`config.mk`:
```
export PLATFORM = asap7
export DESIGN_NAME = ureg_shift_ctrl_flat
export DESIGN_NICKNAME = d
export VERILOG_FILES = /design/src/rtl/ureg_shift_ctrl_if.sv /design/src/rtl/ureg_shift_ctrl.sv /design/src/flat_wrapper.sv
export SDC_FILE = /design/constraint.sdc
export NUM_CORES = 1
export LEC_CHECK = 0
export ABC_CLOCK_PERIOD_IN_PS = 840
export BUFFER_PORTS_ARGS = -buffer_cell BUFx4_ASAP7_75t_R
export CORE_UTILIZATION = 35
export CORNER = WC
export DETAILED_ROUTE_END_ITERATION = 10
export PLACE_DENSITY = 0.55
export SYNTH_ARGS = -nofsm -noshare
export SYNTH_HDL_FRONTEND = slang
export SYNTH_SLANG_ARGS = --single-unit
```
`constraint.sdc`:
```
# times in ps, capacitances in fF
create_clock -name clk -period 840 [get_ports clk]
set_input_delay 42 -clock clk [delete_from_list [all_inputs] [get_ports clk]]
set_output_delay 42 -clock clk [all_outputs]
set_load 2 [all_outputs]
```
`src/rtl/ureg_shift_ctrl_if.sv`:
```
// ureg_shift_ctrl_if: command handshake plus register-drive signals between sequencer and its environment.
interface ureg_shift_ctrl_if #(
    parameter int WIDTH = 8,
    parameter int CNT_W = 4
);
    logic             cmd_valid;
    logic             cmd_ready;
    logic [1:0]       cmd_op;
    logic [WIDTH-1:0] cmd_data;
    logic [CNT_W-1:0] cmd_amt;
    logic             cmd_fill;
    logic [WIDTH-1:0] q_in;
    logic [WIDTH-1:0] D;
    logic             S1;
    logic             S0;
    logic             SDR;
    logic             SDL;
    logic             busy;
    logic             done;

    modport master (
        output cmd_valid, cmd_op, cmd_data, cmd_amt, cmd_fill, q_in,
        input  cmd_ready, D, S1, S0, SDR, SDL, busy, done
    );

    modport slave (
        input  cmd_valid, cmd_op, cmd_data, cmd_amt, cmd_fill, q_in,
        output cmd_ready, D, S1, S0, SDR, SDL, busy, done
    );
endinterface

```
`src/rtl/ureg_shift_ctrl.sv`:
```
// ureg_shift_ctrl: sequences LOAD/SHR/SHL/ROR commands onto a universal shift register's S1,S0,D,SDL,SDR.
// Define UREG_ROTATE_EN to make op 11 a true rotate right (SDR fed from q_in[0]); otherwise it behaves as SHR.
module ureg_shift_ctrl #(
    parameter int WIDTH = 8,
    parameter int CNT_W = 4
) (
    input logic              clk,
    input logic              CLR,
    ureg_shift_ctrl_if.slave bus
);
    typedef enum logic [1:0] {IDLE, LOAD, SHIFT, DONE} state_e;
    typedef enum logic [1:0] {OP_LOAD, OP_SHR, OP_SHL, OP_ROR} op_e;

    state_e           state_q, state_d;
    op_e              op_q, op_d;
    logic             fill_q, fill_d;
    logic [CNT_W-1:0] cnt_q, cnt_d;
    logic [1:0]       s_q, s_d;
    logic [WIDTH-1:0] d_q, d_d;
    logic             accept;
    logic             right_bit;

    assign accept = bus.cmd_valid && bus.cmd_ready;

    always_comb begin
        state_d = state_q;
        op_d    = op_q;
        fill_d  = fill_q;
        cnt_d   = cnt_q;
        s_d     = s_q;
        d_d     = d_q;
        case (state_q)
            IDLE: if (accept) begin
                op_d   = op_e'(bus.cmd_op);
                fill_d = bus.cmd_fill;
                cnt_d  = bus.cmd_amt;
                if (op_e'(bus.cmd_op) == OP_LOAD) begin
                    state_d = LOAD;
                    s_d     = 2'b11;
                    d_d     = bus.cmd_data;
                end else if (bus.cmd_amt != '0) begin
                    state_d = SHIFT;
                    s_d     = (op_e'(bus.cmd_op) == OP_SHL) ? 2'b10 : 2'b01;
                end else begin
                    state_d = DONE;
                end
            end
            LOAD: begin
                state_d = DONE;
                s_d     = 2'b00;
                d_d     = '0;
            end
            SHIFT: begin
                cnt_d   = cnt_q - CNT_W'(1);
                state_d = (cnt_q == CNT_W'(1)) ? DONE : SHIFT;
                s_d     = (cnt_q == CNT_W'(1)) ? 2'b00 : s_q;
            end
            default: state_d = IDLE;
        endcase
    end

    always_ff @(posedge clk or posedge CLR) begin
        if (CLR) begin
            state_q <= IDLE;
            op_q    <= OP_LOAD;
            fill_q  <= 1'b0;
            cnt_q   <= '0;
            s_q     <= 2'b00;
            d_q     <= '0;
        end else begin
            state_q <= state_d;
            op_q    <= op_d;
            fill_q  <= fill_d;
            cnt_q   <= cnt_d;
            s_q     <= s_d;
            d_q     <= d_d;
        end
    end

`ifdef UREG_ROTATE_EN
    // Rotation feeds back the register's current LSB, so this path is combinational from q_in.
    assign right_bit = (op_q == OP_ROR) ? bus.q_in[0] : fill_q;
`else
    assign right_bit = fill_q;
`endif

    assign bus.cmd_ready = (state_q == IDLE) && !CLR;
    assign bus.busy      = (state_q != IDLE);
    assign bus.done      = (state_q == DONE);
    assign bus.S1        = s_q[1];
    assign bus.S0        = s_q[0];
    assign bus.D         = d_q;
    assign bus.SDL       = (state_q == SHIFT) && (op_q == OP_SHL) && fill_q;
    assign bus.SDR       = (state_q == SHIFT) && (op_q != OP_SHL) && right_bit;
endmodule

```
`src/flat_wrapper.sv`:
```
// flat-port wrapper written by rule: the top's interface ports become plain ports
module ureg_shift_ctrl_flat 
#(
    parameter int WIDTH = 8,
    parameter int CNT_W = 4
)
  (clk, CLR, bus_cmd_valid, bus_cmd_op, bus_cmd_data, bus_cmd_amt, bus_cmd_fill, bus_q_in, bus_cmd_ready, bus_D, bus_S1, bus_S0, bus_SDR, bus_SDL, bus_busy, bus_done);
  ureg_shift_ctrl_if #(.WIDTH(WIDTH), .CNT_W(CNT_W)) bus_i ();
  input logic clk;
  input logic CLR;
  input wire logic [$bits(bus_i.cmd_valid)-1:0] bus_cmd_valid;
  input wire logic [$bits(bus_i.cmd_op)-1:0] bus_cmd_op;
  input wire logic [$bits(bus_i.cmd_data)-1:0] bus_cmd_data;
  input wire logic [$bits(bus_i.cmd_amt)-1:0] bus_cmd_amt;
  input wire logic [$bits(bus_i.cmd_fill)-1:0] bus_cmd_fill;
  input wire logic [$bits(bus_i.q_in)-1:0] bus_q_in;
  output wire logic [$bits(bus_i.cmd_ready)-1:0] bus_cmd_ready;
  output wire logic [$bits(bus_i.D)-1:0] bus_D;
  output wire logic [$bits(bus_i.S1)-1:0] bus_S1;
  output wire logic [$bits(bus_i.S0)-1:0] bus_S0;
  output wire logic [$bits(bus_i.SDR)-1:0] bus_SDR;
  output wire logic [$bits(bus_i.SDL)-1:0] bus_SDL;
  output wire logic [$bits(bus_i.busy)-1:0] bus_busy;
  output wire logic [$bits(bus_i.done)-1:0] bus_done;
  assign bus_i.cmd_valid = bus_cmd_valid;
  assign bus_i.cmd_op = bus_cmd_op;
  assign bus_i.cmd_data = bus_cmd_data;
  assign bus_i.cmd_amt = bus_cmd_amt;
  assign bus_i.cmd_fill = bus_cmd_fill;
  assign bus_i.q_in = bus_q_in;
  assign bus_cmd_ready = bus_i.cmd_ready;
  assign bus_D = bus_i.D;
  assign bus_S1 = bus_i.S1;
  assign bus_S0 = bus_i.S0;
  assign bus_SDR = bus_i.SDR;
  assign bus_SDL = bus_i.SDL;
  assign bus_busy = bus_i.busy;
  assign bus_done = bus_i.done;
  ureg_shift_ctrl #(.WIDTH(WIDTH), .CNT_W(CNT_W)) u_core (.clk(clk), .CLR(CLR), .bus(bus_i));
endmodule
```
`asap7_excerpts/config.mk`:
```
# Some lines of asap7/config.mk
# The design's config.mk overrides what is set with ?=.
export DONT_USE_CELLS          = *x1p*_ASAP7* *xp*_ASAP7*
export DONT_USE_CELLS          += SDF* ICG*
export IO_PLACER_H             ?= M4
export IO_PLACER_V             ?= M5
export PLACE_DENSITY ?= 0.60
export MIN_ROUTING_LAYER       ?= M2
export MIN_CLK_ROUTING_LAYER   ?= M4
export MAX_ROUTING_LAYER       ?= M7
```
`asap7_excerpts/tech.lef`:
```
# Some lines of asap7/lef/asap7_tech_1x_201209.lef
LAYER M2
  TYPE ROUTING ;
  DIRECTION HORIZONTAL ;
  WIDTH 0.018 ;
  PITCH 0.045 0.036 ;
END M2
LAYER M3
  TYPE ROUTING ;
  DIRECTION VERTICAL ;
  PITCH 0.036 ;
  WIDTH 0.018 ;
END M3
LAYER M4
  TYPE ROUTING ;
  DIRECTION HORIZONTAL ;
  PITCH 0.048 ;
  WIDTH 0.024 ;
END M4
LAYER M5
  TYPE ROUTING ;
  DIRECTION VERTICAL ;
  PITCH 0.048 ;
  WIDTH 0.024 ;
END M5
LAYER M6
  TYPE ROUTING ;
  DIRECTION HORIZONTAL ;
  PITCH 0.064 ;
  WIDTH 0.032 ;
END M6
LAYER M7
  TYPE ROUTING ;
  DIRECTION VERTICAL ;
  PITCH 0.064 ;
  WIDTH 0.032 ;
  TYPE ROUTING ;
  DIRECTION VERTICAL ;
END M7
# Some lines of asap7/lef/asap7sc7p5t_28_R_1x_220121a.lef
SITE asap7sc7p5t
  CLASS CORE ;
  SIZE 0.054 BY 0.270 ;
END asap7sc7p5t
```
`asap7_excerpts/setRC.tcl`:
```
# Some lines of asap7/setRC.tcl
# kohm/um and fF/um, for estimates until the routed wires are extracted.
set_layer_rc -layer M2 -resistance 4.62311E-02 -capacitance 1.84542E-01
set_layer_rc -layer M3 -resistance 3.63251E-02 -capacitance 1.53955E-01
set_layer_rc -layer M4 -resistance 2.03083E-02 -capacitance 1.89434E-01
set_layer_rc -layer M5 -resistance 1.93005E-02 -capacitance 1.71593E-01
set_layer_rc -layer M6 -resistance 1.18619E-02 -capacitance 1.76146E-01
set_layer_rc -layer M7 -resistance 1.25311E-02 -capacitance 1.47030E-01
set_wire_rc -signal -resistance 3.23151E-02 -capacitance 1.73323E-01
set_wire_rc -clock -resistance 5.13971E-02 -capacitance 1.44549E-01
```
`asap7_excerpts/cells.lib`:
```
/* An excerpt, not the whole library; the values are those that the flow read. It holds, for a
   selection of cell families, the type with the most total area after synthesis of the first run.
   Some cells of the worst setup path after synthesis of the first run are included. Delay tables
   are given for some arcs of that path, cut to the rows and columns near its slews and loads. Where
   several tables fit an arc's edges, the slowest sets its delay; tables that set no delay on this
   path are left out. Units and nominal conditions, the same in each file, are given once. Other
   cells, attributes and tables are omitted. */
/* asap7/lib/NLDM/asap7sc7p5t_AO_RVT_SS_nldm_211120.lib.gz */
library (asap7sc7p5t_AO_RVT_SS_nldm_211120) {
  delay_model : table_lookup;
  capacitive_load_unit (1,ff);
  leakage_power_unit : "1pW";
  time_unit : "1ps";
  voltage_unit : "1V";
  nom_temperature : 100;
  nom_voltage : 0.63;
  operating_conditions (PVT_0P63V_100C) {
    process : 1;
    temperature : 100;
    voltage : 0.63;
  }
  cell (AO21x1_ASAP7_75t_R) {
    area : 0.08748;
    leakage_power () {
      value : 1595.57;
    }
    pin (Y) {
      direction : output;
      function : "(A1 * A2) + (B)";
    }
    pin (A1) {
      direction : input;
      capacitance : 0.514506;
    }
    pin (A2) {
      direction : input;
      capacitance : 0.528252;
    }
    pin (B) {
      direction : input;
      capacitance : 0.529141;
    }
  }
}
/* asap7/lib/NLDM/asap7sc7p5t_INVBUF_RVT_SS_nldm_220122.lib.gz */
library (asap7sc7p5t_INVBUF_RVT_SS_nldm_211120) {
  lu_table_template (delay_template_7x7_x1) {
    variable_1 : input_net_transition;
    variable_2 : total_output_net_capacitance;
  }
  cell (BUFx12f_ASAP7_75t_R) {
    area : 0.26244;
    pin (Y) {
      direction : output;
      function : "A";
      timing () {
        related_pin : "A";
        timing_sense : positive_unate;
        timing_type : combinational;
        cell_fall (delay_template_7x7_x1) {
          index_1 ("20, 40, 80, 160");
          index_2 ("5.76, 11.52");
          values ( \
            "29.0593, 32.5401", \
            "35.9052, 39.4659", \
            "45.8674, 49.6192", \
            "59.0847, 63.2252" \
          );
        }
      }
    }
    pin (A) {
      direction : input;
      capacitance : 2.17579;
    }
  }
  cell (INVx1_ASAP7_75t_R) {
    area : 0.04374;
    leakage_power () {
      value : 707.158;
    }
    pin (Y) {
      direction : output;
      function : "!A";
    }
    pin (A) {
      direction : input;
      capacitance : 0.578766;
    }
  }
}
/* asap7/lib/NLDM/asap7sc7p5t_OA_RVT_SS_nldm_211120.lib.gz */
library (asap7sc7p5t_OA_RVT_SS_nldm_211120) {
  lu_table_template (delay_template_7x7_x1) {
    variable_1 : input_net_transition;
    variable_2 : total_output_net_capacitance;
  }
  cell (OAI21x1_ASAP7_75t_R) {
    area : 0.11664;
    pin (Y) {
      direction : output;
      function : "(!A1 * !A2) + (!B)";
      timing () {
        related_pin : "B";
        timing_sense : negative_unate;
        timing_type : combinational;
        when : "(!A1 * A2)";
        cell_rise (delay_template_7x7_x1) {
          index_1 ("20, 40, 80");
          index_2 ("0.72, 1.44, 2.88");
          values ( \
            "13.127, 16.0985, 20.9088", \
            "17.3281, 21.4782, 27.9025", \
            "22.5273, 28.4069, 37.5461" \
          );
        }
      }
    }
    pin (A1) {
      direction : input;
      capacitance : 1.02824;
    }
    pin (A2) {
      direction : input;
      capacitance : 0.874367;
    }
    pin (B) {
      direction : input;
      capacitance : 1.16756;
    }
  }
}
/* asap7/lib/NLDM/asap7sc7p5t_SEQ_RVT_SS_nldm_220123.lib */
library (asap7sc7p5t_SEQ_RVT_SS_nldm_220123) {
  lu_table_template (delay_template_7x7) {
    variable_1 : input_net_transition;
    variable_2 : total_output_net_capacitance;
  }
  cell (DFFASRHQNx1_ASAP7_75t_R) {
    area : 0.37908;
    leakage_power () {
      value : 4004.39;
    }
    pin (QN) {
      direction : output;
      function : "IQN";
      timing () {
        related_pin : "CLK";
        timing_sense : non_unate;
        timing_type : rising_edge;
        cell_fall (delay_template_7x7) {
          index_1 ("5, 10, 20");
          index_2 ("1.44, 2.88, 5.76");
          values ( \
            "89.6984, 103.894, 124.444", \
            "91.5516, 105.75, 126.286", \
            "95.2297, 109.433, 129.978" \
          );
        }
      }
    }
    pin (CLK) {
      direction : input;
      capacitance : 0.433982;
    }
    pin (D) {
      direction : input;
      capacitance : 0.527811;
    }
    pin (RESETN) {
      direction : input;
      capacitance : 0.704025;
    }
    pin (SETN) {
      direction : input;
      capacitance : 1.02641;
    }
    ff (IQN,IQNN) {
      clear : "!SETN";
      clocked_on : "CLK";
      next_state : "!D";
      preset : "!RESETN";
    }
  }
}
/* asap7/lib/NLDM/asap7sc7p5t_SIMPLE_RVT_SS_nldm_211120.lib.gz */
library (asap7sc7p5t_SIMPLE_RVT_SS_nldm_211120) {
  lu_table_template (delay_template_7x7_x1) {
    variable_1 : input_net_transition;
    variable_2 : total_output_net_capacitance;
  }
  cell (AND4x1_ASAP7_75t_R) {
    area : 0.10206;
    leakage_power () {
      value : 1383.4;
    }
    pin (Y) {
      direction : output;
      function : "(A * B * C * D)";
    }
    pin (A) {
      direction : input;
      capacitance : 0.553061;
    }
    pin (B) {
      direction : input;
      capacitance : 0.510941;
    }
    pin (C) {
      direction : input;
      capacitance : 0.507309;
    }
    pin (D) {
      direction : input;
      capacitance : 0.526481;
    }
  }
  cell (NAND2x1_ASAP7_75t_R) {
    area : 0.08748;
    leakage_power () {
      value : 1019.9;
    }
    pin (Y) {
      direction : output;
      function : "(!A) + (!B)";
    }
    pin (A) {
      direction : input;
      capacitance : 0.924899;
    }
    pin (B) {
      direction : input;
      capacitance : 0.924444;
    }
  }
  cell (OR5x1_ASAP7_75t_R) {
    area : 0.11664;
    pin (Y) {
      direction : output;
      function : "(A) + (B) + (C) + (D) + (E)";
      timing () {
        related_pin : "E";
        timing_sense : positive_unate;
        timing_type : combinational;
        cell_fall (delay_template_7x7_x1) {
          index_1 ("10, 20");
          index_2 ("0.72, 1.44");
          values ( \
            "71.802, 78.8959", \
            "73.7134, 80.7947" \
          );
        }
      }
    }
    pin (A) {
      direction : input;
      capacitance : 0.483058;
    }
    pin (B) {
      direction : input;
      capacitance : 0.434739;
    }
    pin (C) {
      direction : input;
      capacitance : 0.433194;
    }
    pin (D) {
      direction : input;
      capacitance : 0.434474;
    }
    pin (E) {
      direction : input;
      capacitance : 0.47167;
    }
  }
  cell (XOR2x1_ASAP7_75t_R) {
    area : 0.17496;
    pin (Y) {
      direction : output;
      function : "(A * !B) + (!A * B)";
      timing () {
        related_pin : "A";
        timing_sense : positive_unate;
        timing_type : combinational;
        when : "!B";
        cell_fall (delay_template_7x7_x1) {
          index_1 ("10, 20");
          index_2 ("0.72, 1.44, 2.88");
          values ( \
            "36.019, 39.1146, 44.1793", \
            "38.439, 41.5328, 46.6319" \
          );
        }
      }
    }
    pin (A) {
      direction : input;
      capacitance : 1.40758;
    }
    pin (B) {
      direction : input;
      capacitance : 1.41527;
    }
  }
}
```
=== Use of the excerpt's cells after synthesis of the first run ===
{| class="wikitable"
|+ Instances and area
! cell type !! count !! area of all instances (um2)
|-
| DFFASRHQNx1 || 19 || 7.203
|-
| AND4x1 || 11 || 1.123
|-
| AO21x1 || 11 || 0.962
|-
| INVx1 || 21 || 0.919
|-
| NAND2x1 || 7 || 0.612
|-
| BUFx12f || 2 || 0.525
|-
| OR5x1 || 3 || 0.350
|-
| OAI21x1 || 2 || 0.233
|-
| XOR2x1 || 1 || 0.175
|-
| other types (21) || 42 || 4.578
|-
| total || 119 || 16.680
|}

=== Cell delays on the worst setup path before layout of the first run ===
No wires, ideal clock.

* Path type: reg-to-reg
* Clock arrival at the launching flip-flop: 0.0 ps

{| class="wikitable"
|+ Arc by arc
! cell type !! pins !! edges !! input transition (ps) !! output load (fF) !! arc delay (ps) !! arrival at the output (ps)
|-
| DFFASRHQNx1 || CLK->QN || rise->fall || 0.0 || 3.91 || 109.4 || 109.4
|-
| BUFx12f || A->Y || fall->fall || 69.7 || 7.11 || 44.2 || 153.5
|-
| XOR2x1 || A->Y || fall->fall || 16.5 || 2.03 || 42.7 || 196.3
|-
| AO21x1 || B->Y || fall->fall || 27.7 || 0.47 || 35.1 || 231.4
|-
| OR5x1 || E->Y || fall->fall || 13.1 || 1.17 || 76.8 || 308.2
|-
| OAI21x1 || B->Y || fall->rise || 31.2 || 0.53 || 14.5 || 322.7
|}

* Arrival time: 322.7 ps
* Required time: 801.5 ps
* Setup slack: 478.8 ps

==> metrics.cfg, run 1 <==
[synth]
yosys.area_share.xor_xnor=0.0105
synth_adder_area_share=0
synthCells=119
synth-simple-area-share=0.208
synth_comb_area_leader=compound AO/OA/AOI/OAI gates
postSynthAreaPerCell_um2=0.140
synth_compound_area_frac=0.230
ys_seq_area_frac=0.432
synth_ff_type=DFFASRHQNx1
async_reset_ff_frac=1.00
yosysWarnings=1
synthesis.area_um2=16.7
yosysUniqueCellTypes=30
ys_ff_latch=19

[die]
chipHeight_um=8.90
ios=41
start_util=0.360
rows=25
die-area_um2=79.3
core_area_um2=46.3
die_w_um=8.90

[flow_run]
drv_cap=0

[drt]
post_drt_wl_per_cell_um=1.49
viasPerCell=5.80
antenna_left=0
drt_iter0_drc=15
firstDrtPassIters=2
wirelength_um=322
wl_m2_um=121
wl_m4_um=24
m3_length_um=152
vias=1253
drc_errors=0

[clock_network]
clock_sinks=19
cts_buffers=3
cts_resized=0
cts_tree=done
cts-root-buf=BUFx2
post-cts-setup-buffers=0
cts_hold_buf=0
clock_path_buffers=2
clkTransAtPathRegs_ps=51
htreeDepth=1
clock_latency_ps=67

[place]
port-buffer-count=32
placed_area_um2=21.3
place.gp.congestion=0.531
dp_hpwl_um=253

[global_route]
grt_first_pass_wirelength_um=539
grt_max_degree=24
grt_pass1_vias=1243
grt_usage=0.0537
gr-total-overflow=0

[pwr]
peakVddDrop_v=0.00100
powerDensity_mw_per_mm2=5530
p_leak_nw=215

[worst_setup_path]
worstSetupPathType=flip-flop to output pin
crit_path_start_kind=flip-flop
cp.required_ps=798
critPathMaxFanout=17
arrival_ps=499
crit_path_end_kind=output pin

[sta]
finalCriticalPeriod_ps=541
slew_headroom=0.154
worst_pin_slew_ps=271
fmax_mhz=1850
setup_viol=0
fin_setup_tns_ps=0
drv_slew=0
rsz0062_at_grt=no
clock_skew_ps=6.19
period_share=0.644
hold_viol=0

[layout]
syn2layout_area_growth_pct=30.1
nFillCells=245
nets=193
final_area_um2=21.7
regArea_um2=7.20
drive_gt1_frac=0.313
num_antenna_cells=0
post-route-util=0.469
multi_input_area_um2=7.48

[run_status]
status=finished, final reports clean

[worst_hold_path]
min_path_type=input pin to flip-flop

## where the power goes
group	internal (mW)	switching, mW
logic	0.0331	0.0289
registers	0.0321	0.0125
clock network	0.00678	0.00635
total	0.0720	0.0478
## cell type report
type	instances	share of cell area
multi-input combinational	69	0.345
sequential	19	0.332
tap	50	0.0672
tie	19	0.0383
timing repair buffer	32	0.151
inverter	23	0.0477
clock buffer	4	0.0195
## sequential cells by signal, summed over array words and instances (netlist names)
signal,count
u_core.bus.D,8
u_core.cnt_q,4
u_core.fill_q,1
u_core.op_q,2
u_core.s_q,2
u_core.state_q,2
## synth_stat cells, types with 3 or more instances
cell | count | area, um2
INVx1 | 21 | 0.919
DFFASRHQNx1 | 19 | 7.20
AND4x1 | 11 | 1.12
AO21x1 | 11 | 0.962
NAND2x1 | 7 | 0.612
NOR2x1 | 5 | 0.437
OA21x2 | 5 | 0.510
AOI21x1 | 4 | 0.467
BUFx2 | 3 | 0.219
OA211x2 | 3 | 0.350
OR5x1 | 3 | 0.350
## layout by cell type (no fill, tap or decap), drive strengths merged
cell type  count
AND2           1
OA21           5
OA211          3
OR3            2
AOI22          1
OAI21          2
AO21          12
TIEHI         19
OAI22          2
AO31           1
INV           23
DFFASRHQN     19
BUF           36
AND3           2
OA31           1
OR4            2
OR5            3
OA22           1
NOR3           1
NOR2           5
AND4          11
AOI211         1
AOI21          4
XOR2           1
NAND2          8
## final timing paths
path	depth (start not counted)	slack, ps	to	startpoint
max	5	299	bus_SDL	u_core.state_q[1]$_DFFE_PP0P_
min	3	8	u_core.cnt_q[1]$_DFFE_PP0P_	bus_cmd_amt[1]
max reg2reg	4	390	u_core.s_q[1]$_DFFE_PP0P_	u_core.state_q[0]$_DFFE_PP0P_
min reg2reg	1	82	u_core.s_q[0]$_DFFE_PP0P_	u_core.s_q[0]$_DFFE_PP0P_
max in group asynchronous	2	781	u_core.s_q[0]$_DFFE_PP0P_	CLR
min in group asynchronous	2	16	u_core.bus.D[2]$_DFFE_PP0P_	CLR
## per-stage QoR
step	total power [mW]	hold WS (ps)	setup slack (ps)	cells
2_1_floorplan	0.0960	49.5	479	137
3_3_place_gp	0.107	83.0	383	212
3_5_place_dp	0.108	84.5	383	212
4_1_cts	0.121	5.23	297	216
5_1_grt	0.125	1.92	275	216
6_report	0.120	7.62	299	216
## critical path, cell delays in order, from the launching register on
cell and delay, ps:
DFFASRHQNx1 199, INVx2 58, NAND2x1 69, OR4x1 50, INVx1 12, BUFx4 40
## layer usage
layer,global-route usage,up-vias
M6,0,0
M4,0.0174,29
M2,0.113,668
M7,0,-
M5,0.0299,2
M1,-,482
M3,0.103,72
## kinds of logic after synthesis
| group | count (synthesis) |
|---|---|
| simple gates | 35 |
| xor+xnor | 1 |
| buf+inv | 30 |
| flops | 19 |
| other cells | 1 |
| compound gates | 33 |
(Power assumes the default switching activity.)
==> inputs of run 2 (changes only) <==
--- a/config.mk
+++ b/config.mk
@@ -5,7 +5,8 @@
 export SDC_FILE = /design/constraint.sdc
 export NUM_CORES = 1
 export LEC_CHECK = 0
-export ABC_CLOCK_PERIOD_IN_PS = 840
+export ABC_AREA = 1
+export ABC_CLOCK_PERIOD_IN_PS = 500
 export BUFFER_PORTS_ARGS = -buffer_cell BUFx4_ASAP7_75t_R
 export CORE_UTILIZATION = 35
 export CORNER = WC
==> constraint.sdc (replaced) <==
# times in ps, capacitances in fF
create_clock -name clk -period 500 [get_ports clk]
set_input_delay 25 -clock clk [delete_from_list [all_inputs] [get_ports clk]]
set_output_delay 25 -clock clk [all_outputs]
set_load 2 [all_outputs]
==> metrics.cfg, run 2 <==
[layout]
regArea_um2=7.20  ; unchanged
largest_reg_flops=8  ; unchanged
stdcell_count=254  ; +18%
final_area_um2=24.7  ; +14%
mostFrequentLayoutCells=OAI21x1 (36), BUFx4 (32), INVx1 (24)
nFillCells=289  ; +18%
final_common_cell=OAI21x1
num_antenna_cells=0  ; unchanged
multi_input_area_um2=9.23  ; +23%
nets=229  ; +19%
syn2layout_area_growth_pct=36.3
drive_gt1_frac=0.332  ; +0.0184

[synth]
yosysUniqueCellTypes=23  ; -23%
synthCells=137  ; +15%
ys_seq_area_frac=0.398  ; -0.0338
postSynthAreaPerCell_um2=0.132  ; -5.8%
ys_ff_latch=19  ; unchanged
synth_top_area_frac=0.398  ; -0.0338
yosys-top-cells-count=OAI21x1 (36), INVx1 (24), DFFASRHQNx1 (19), NAND2x1 (10), NOR2x1 (10)
async_reset_ff_frac=1.00  ; unchanged
yosysMostFrequentCell=OAI21x1
synthesis.area_um2=18.1  ; +8.5%
ys_top_cells_by_area=DFFASRHQNx1 (40%), OAI21x1 (23%), INVx1 (5.8%)
synth_ff_type=DFFASRHQNx1
yosys.area.top_type=DFFASRHQNx1
yosysWarnings=1  ; unchanged

[place]
placed_area_um2=23.5  ; +10%
placed_cells=238  ; +12%
pre_cts_ws_ps=73.4  ; -310 ps
place.gp.congestion=0.507  ; -4.5%
port-buffer-count=32  ; unchanged
dp_hpwl_um=282  ; +12%

[clock_network]
clock_path_buffers=2  ; unchanged
htreeDepth=1  ; unchanged
cts-root-buf=BUFx2
cts_buffers=3  ; unchanged
clkTransAtPathRegs_ps=51  ; about the same
clock_latency_ps=67  ; about the same
cts_resized=0  ; unchanged
clock_sinks=19  ; unchanged
cts_tree=done

[sta]
setup_viol=0  ; unchanged
hold_viol=0  ; unchanged
slew_headroom=0.585  ; +0.431
period_share=0.913
fin_ws_ps=43.5  ; -255 ps
fin_setup_tns_ps=0  ; unchanged
clock_skew_ps=6.48  ; +0.293 ps
finalCriticalPeriod_ps=457
fmax_mhz=2190
drv_slew=0  ; unchanged
worst_pin_slew_ps=133  ; -138 ps
rsz0062_at_grt=no

[die]
start_util=0.362  ; +0.00127
die-area_um2=84.5  ; +6.6%
core_area_um2=50.0  ; +8.1%
die_w_um=9.19  ; +3.2%
chipHeight_um=9.19  ; +3.2%
rows=26  ; +4.0%
ios=41  ; unchanged

[drt]
viasPerCell=5.41  ; -6.8%
post_drt_wl_per_cell_um=1.39  ; -7.0%
firstDrtPassIters=3  ; +1
vias=1373  ; +9.6%
drt_iter0_drc=54  ; +39
drc_errors=0  ; unchanged
wirelength_um=352  ; +9.3%
antenna_left=0  ; unchanged

[global_route]
grt_first_pass_wirelength_um=608  ; +13%
grt_pass1_vias=1412  ; +14%
gr-total-overflow=0  ; unchanged
grt_usage=0.0553  ; +0.00160
grt_max_degree=20  ; -17%

[worst_setup_path]
critical_path.cell_chain=INVx1, NOR2x1, OA211x2, BUFx4
r2r_start=u_core.state_q[0]$_DFFE_PP0P_
max_stage_delay_ps=147  ; -52 ps
arrival_ps=432  ; -68 ps
crit_start=u_core.state_q[0]$_DFFE_PP0P_
crit_path_end_kind=output pin
cp.required_ps=475  ; -323 ps
critPathMaxFanout=7  ; -10
crit_path_start_kind=flip-flop
worstSetupPathType=flip-flop to output pin
slowest_stage=DFFASRHQNx1

[pwr]
p_total_mw=0.253  ; +110%
p_seq_frac=0.292  ; -0.080
p_clk_frac=0.067  ; -0.043
p_leak_nw=233  ; +8.4%
swShare=0.465  ; +0.0669
p_switching_mw=0.118  ; +150%
p_comb_frac=0.641  ; +0.123
powerDensity_mw_per_mm2=10300  ; +86%
p_int_mw=0.135  ; +88%
peakVddDrop_v=0.00211  ; +110%

[worst_hold_path]
min_from=bus_cmd_data[0]
min_path_type=input pin to flip-flop

[flow_run]
drv_cap=0  ; unchanged

[run_status]
status=finished, final reports clean

-- run 2: kinds of logic (layout without fill, tap and decap cells) --
family | after synthesis | in the layout | share of synthesized area
DFF | 19 | 19 | 0.398
and+or+nand+nor | 34 | 34 | 0.189
other | 1 | 19 | 0.00242
xor gates and xnor gates | 1 | 1 | 0.00886
buffers and inverters | 31 | 78 | 0.0894
AOI/OAI and AO/OA | 51 | 51 | 0.313
-- run 2: metal layers --
metal  vias to the layer above  wire (um)  global-route usage
M7                           -          0                   0
M6                           0          0                   0
M5                           0         14              0.0220
M4                          15         24              0.0187
M3                          58        169               0.111
M2                         751        143               0.117
M1                         549          -                   -
-- run 2: per-stage QoR --
stage / hold slack (ps) / utilization
2_1_floorplan: 26.0 / -
5_1_grt: 3.25 / 0.493
4_1_cts: 7.88 / 0.493
3_3_place_gp: 66.6 / 0.470
6_report: 10.0 / 0.493
3_5_place_dp: 67.3 / 0.470
-- run 2: path summary, 6_finish.rpt --
| kind | end | slack [ps] | cells after the start |
|---|---|---|---|
| worst min register to register | u_core.bus.D[6]$_DFFE_PP0P_ | 93 | 3 |
| max in group asynchronous | u_core.bus.D[2]$_DFFE_PP0P_ | 432 | 3 |
| worst max-delay path | bus_SDR | 43 | 4 |
| min in group asynchronous | u_core.op_q[0]$_DFFE_PP0P_ | 26 | 3 |
| worst max register to register | u_core.cnt_q[0]$_DFFE_PP0P_ | 73 | 6 |
| worst min-delay path | u_core.bus.D[0]$_DFFE_PP0P_ | 10 | 4 |
-- run 2: cell type report --
type / instances / area share
flip-flops and latches: 19 / 0.292
repair buffers: 48 / 0.180
multi-input cells: 86 / 0.374
inverters: 26 / 0.0473
tie cells: 19 / 0.0337
well taps: 52 / 0.0615
clock buffers: 4 / 0.0118
-- run 2: critical path, delay by kind of cell (launching register included) --
family,cells,cell delay (ps)
buffers and inverters,2,85
DFF,1,147
AOI/OAI and AO/OA,1,78
and+or+nand+nor,1,53
-- run 2: power by group through the flow --
stage	clock network, mW	registers, mW	logic, mW
finish	0.0169	0.0741	0.162
global route	0.0189	0.0753	0.173
CTS	0.0176	0.0741	0.164
detailed placement	0	0.0752	0.163
global placement	0	0.0749	0.161
floorplan	0	0.0728	0.131
-- run 2: repair_timing --
item / in CTS / in global routing
hold buffers: 12 / 0
setup buffers: 0 / 0
hold endpoints to repair: 13 / 0
==> inputs of run 3 (changes only) <==
--- a/config.mk
+++ b/config.mk
@@ -7,7 +7,7 @@
 export LEC_CHECK = 0
 export ABC_AREA = 1
 export ABC_CLOCK_PERIOD_IN_PS = 500
-export BUFFER_PORTS_ARGS = -buffer_cell BUFx4_ASAP7_75t_R
+export BUFFER_PORTS_ARGS = -buffer_cell BUFx2_ASAP7_75t_R
 export CORE_UTILIZATION = 35
 export CORNER = WC
 export DETAILED_ROUTE_END_ITERATION = 10
==> metrics.cfg, run 3 (same netlist as run 2, synthesis figures left out) <==
[worst_setup_path]
max_stage_delay_ps=150  ; +2 ps
r2r_start=u_core.state_q[0]$_DFFE_PP0P_
cp_top_family=flip-flops
arrival_ps=428  ; -4 ps
critical_path.cell_chain=INVx1, NOR2x1, OA211x2, BUFx2
cp_num_cells=4  ; unchanged
cp_num_buf_inv=2  ; unchanged
crit_end=bus_SDR
crit_path_end_kind=output pin
reg2reg_setup_slack_ps=67  ; -6 ps
crit_path_start_kind=flip-flop
worstSetupPathType=flip-flop to output pin
r2r-end=u_core.cnt_q[0]$_DFFE_PP0P_
worstRegToRegCells=6  ; unchanged
cp.required_ps=475  ; about the same
critPathMaxFanout=7  ; unchanged
crit_start=u_core.state_q[0]$_DFFE_PP0P_
slowest_stage=DFFASRHQNx1

[drt]
vias=1391  ; +1.3%
drc_errors=0  ; unchanged
wirelength_um=350  ; -0.57%
firstDrtPassIters=2  ; -1
antenna_left=0  ; unchanged
post_drt_wl_per_cell_um=1.33  ; -4.0%
viasPerCell=5.29  ; -2.2%
drt_iter0_drc=4  ; -93%

[pwr]
p_total_mw=0.251  ; -0.78%
p_int_mw=0.133  ; -1.9%
p_switching_mw=0.118  ; +0.50%
swShare=0.471  ; +0.00598
p_leak_nw=216  ; -7.4%
p_clk_frac=0.090  ; +0.023
peakVddDrop_v=0.00203  ; -3.8%
powerDensity_mw_per_mm2=10300  ; -0.19%
p_comb_frac=0.616  ; -0.025
p_seq_frac=0.294  ; +0.002

[sta]
fmax_mhz=2210  ; +0.87%
finalCriticalPeriod_ps=453  ; -3.92 ps
setup_viol=0  ; unchanged
period_share=0.905  ; -0.00785
hold_viol=0  ; unchanged
worst_pin_slew_ps=133  ; +0.233 ps
drv_slew=0  ; unchanged
fin_setup_tns_ps=0  ; unchanged
slew_headroom=0.585  ; -0.000728
whs_ps=3.92  ; -6.12 ps
clock_skew_ps=6.28  ; -0.202 ps
rsz0062_at_grt=no

[die]
rows=26  ; unchanged
start_util=0.362  ; unchanged
die-area_um2=84.5  ; unchanged
core_area_um2=50.0  ; unchanged
die_w_um=9.19  ; unchanged
ios=41  ; unchanged
chipHeight_um=9.19  ; unchanged

[layout]
num_antenna_cells=0  ; unchanged
nFillCells=280  ; -3.1%
largest_reg_flops=8  ; unchanged
nets=238  ; +3.9%
post-route-util=0.490  ; -0.00291
drive_gt1_frac=0.360  ; +0.0285
mostFrequentLayoutCells=BUFx2 (60), OAI21x1 (36), INVx1 (24)
syn2layout_area_growth_pct=35.5
final_common_cell=BUFx2

[global_route]
grt_usage=0.0537  ; -0.00167
grt_max_degree=20  ; unchanged
grt_pass1_vias=1406  ; -0.42%
gr-total-overflow=0  ; unchanged
grt_first_pass_wirelength_um=592  ; -2.6%

[place]
place.gp.congestion=0.512  ; +0.95%
port-buffer-count=32  ; unchanged
dp_hpwl_um=277  ; -1.9%

[worst_hold_path]
min_path_type=input pin to flip-flop

[clock_network]
htreeDepth=1  ; unchanged
clock_latency_ps=69  ; about the same
cts_buffers=3  ; unchanged
cts_tree=done
clock_path_buffers=2  ; unchanged
clock_sinks=19  ; unchanged
clkTransAtPathRegs_ps=54  ; +3 ps
cts-root-buf=BUFx2

[flow_run]
drv_cap=0  ; unchanged

[run_status]
status=finished, final reports clean

-- run 3: changes by cell type in the layout (fill, tap and decap cells not counted) --
cell,delta
BUFx10,+1
BUFx2,+40
BUFx4,-32
-- run 3: layout make-up --
type | instances | area, um2 | area share
multi-input cells | 86 | 9.23 | 0.376
flip-flops and latches | 19 | 7.20 | 0.294
repair buffers | 57 | 4.16 | 0.169
well taps | 52 | 1.52 | 0.0618
inverters | 26 | 1.17 | 0.0476
tie cells | 19 | 0.831 | 0.0339
clock buffers | 4 | 0.423 | 0.0172
-- run 3: how the worst min path moves through the flow --
stage                                        endpoint  cells after the start       startpoint
after floorplan           u_core.bus.D[0]$_DFFE_PP0P_                      2  bus_cmd_data[0]
after global placement    u_core.bus.D[6]$_DFFE_PP0P_                      3  bus_cmd_data[6]
after detailed placement  u_core.bus.D[6]$_DFFE_PP0P_                      3  bus_cmd_data[6]
after CTS                   u_core.fill_q$_DFFE_PP0P_                      3     bus_cmd_fill
after global routing      u_core.cnt_q[3]$_DFFE_PP0P_                      4   bus_cmd_amt[3]
final                     u_core.cnt_q[3]$_DFFE_PP0P_                      4   bus_cmd_amt[3]
-- run 3: per-stage QoR --
| stage | setup WS (ps) | instance area, um2 | instances |
|---|---|---|---|
| after floorplan | 105 | 18.9 | 155 |
| after global placement | 77.8 | 22.6 | 238 |
| after detailed placement | 75.8 | 22.6 | 238 |
| after CTS | 41.6 | 24.5 | 262 |
| after global routing | 27.4 | 24.5 | 263 |
| final | 47.4 | 24.5 | 263 |
-- run 3: repair_timing --
| action | CTS | global route |
|---|---|---|
| hold buffers | 20 | 1 |
| setup buffers | 0 | 0 |
| hold endpoints to repair | 14 | 1 |
| gates resized for setup | 0 | 0 |
| endpoints found under the setup margin | 0 | 0 |
-- run 3: metal layers --
metal  global-route usage  vias up  wire length, um
M2                  0.115      756              143
M5                 0.0225        0               16
M3                  0.106       53              168
M4                 0.0182       15               22
M1                      -      567                -
M7                      0        -                0
M6                      0        0                0
-- run 3: power by group through the flow --
| stage | clock (mW) | combinational [mW] | sequential (mW) |
|---|---|---|---|
| 6_report | 0.0227 | 0.155 | 0.0740 |
| 5_1_grt | 0.0245 | 0.164 | 0.0753 |
| 4_1_cts | 0.0233 | 0.156 | 0.0742 |
| 3_5_place_dp | 0 | 0.154 | 0.0751 |
| 3_3_place_gp | 0 | 0.152 | 0.0749 |
| 2_1_floorplan | 0 | 0.131 | 0.0728 |
-- run 3: worst reg2reg max path: stages (launching register included) --
cell	delay, ps
DFFASRHQNx1	150
NAND2x2	64
AOI21x1	45
INVx1	48
NAND2x2	40
NAND2x1	25
OA21x2	37
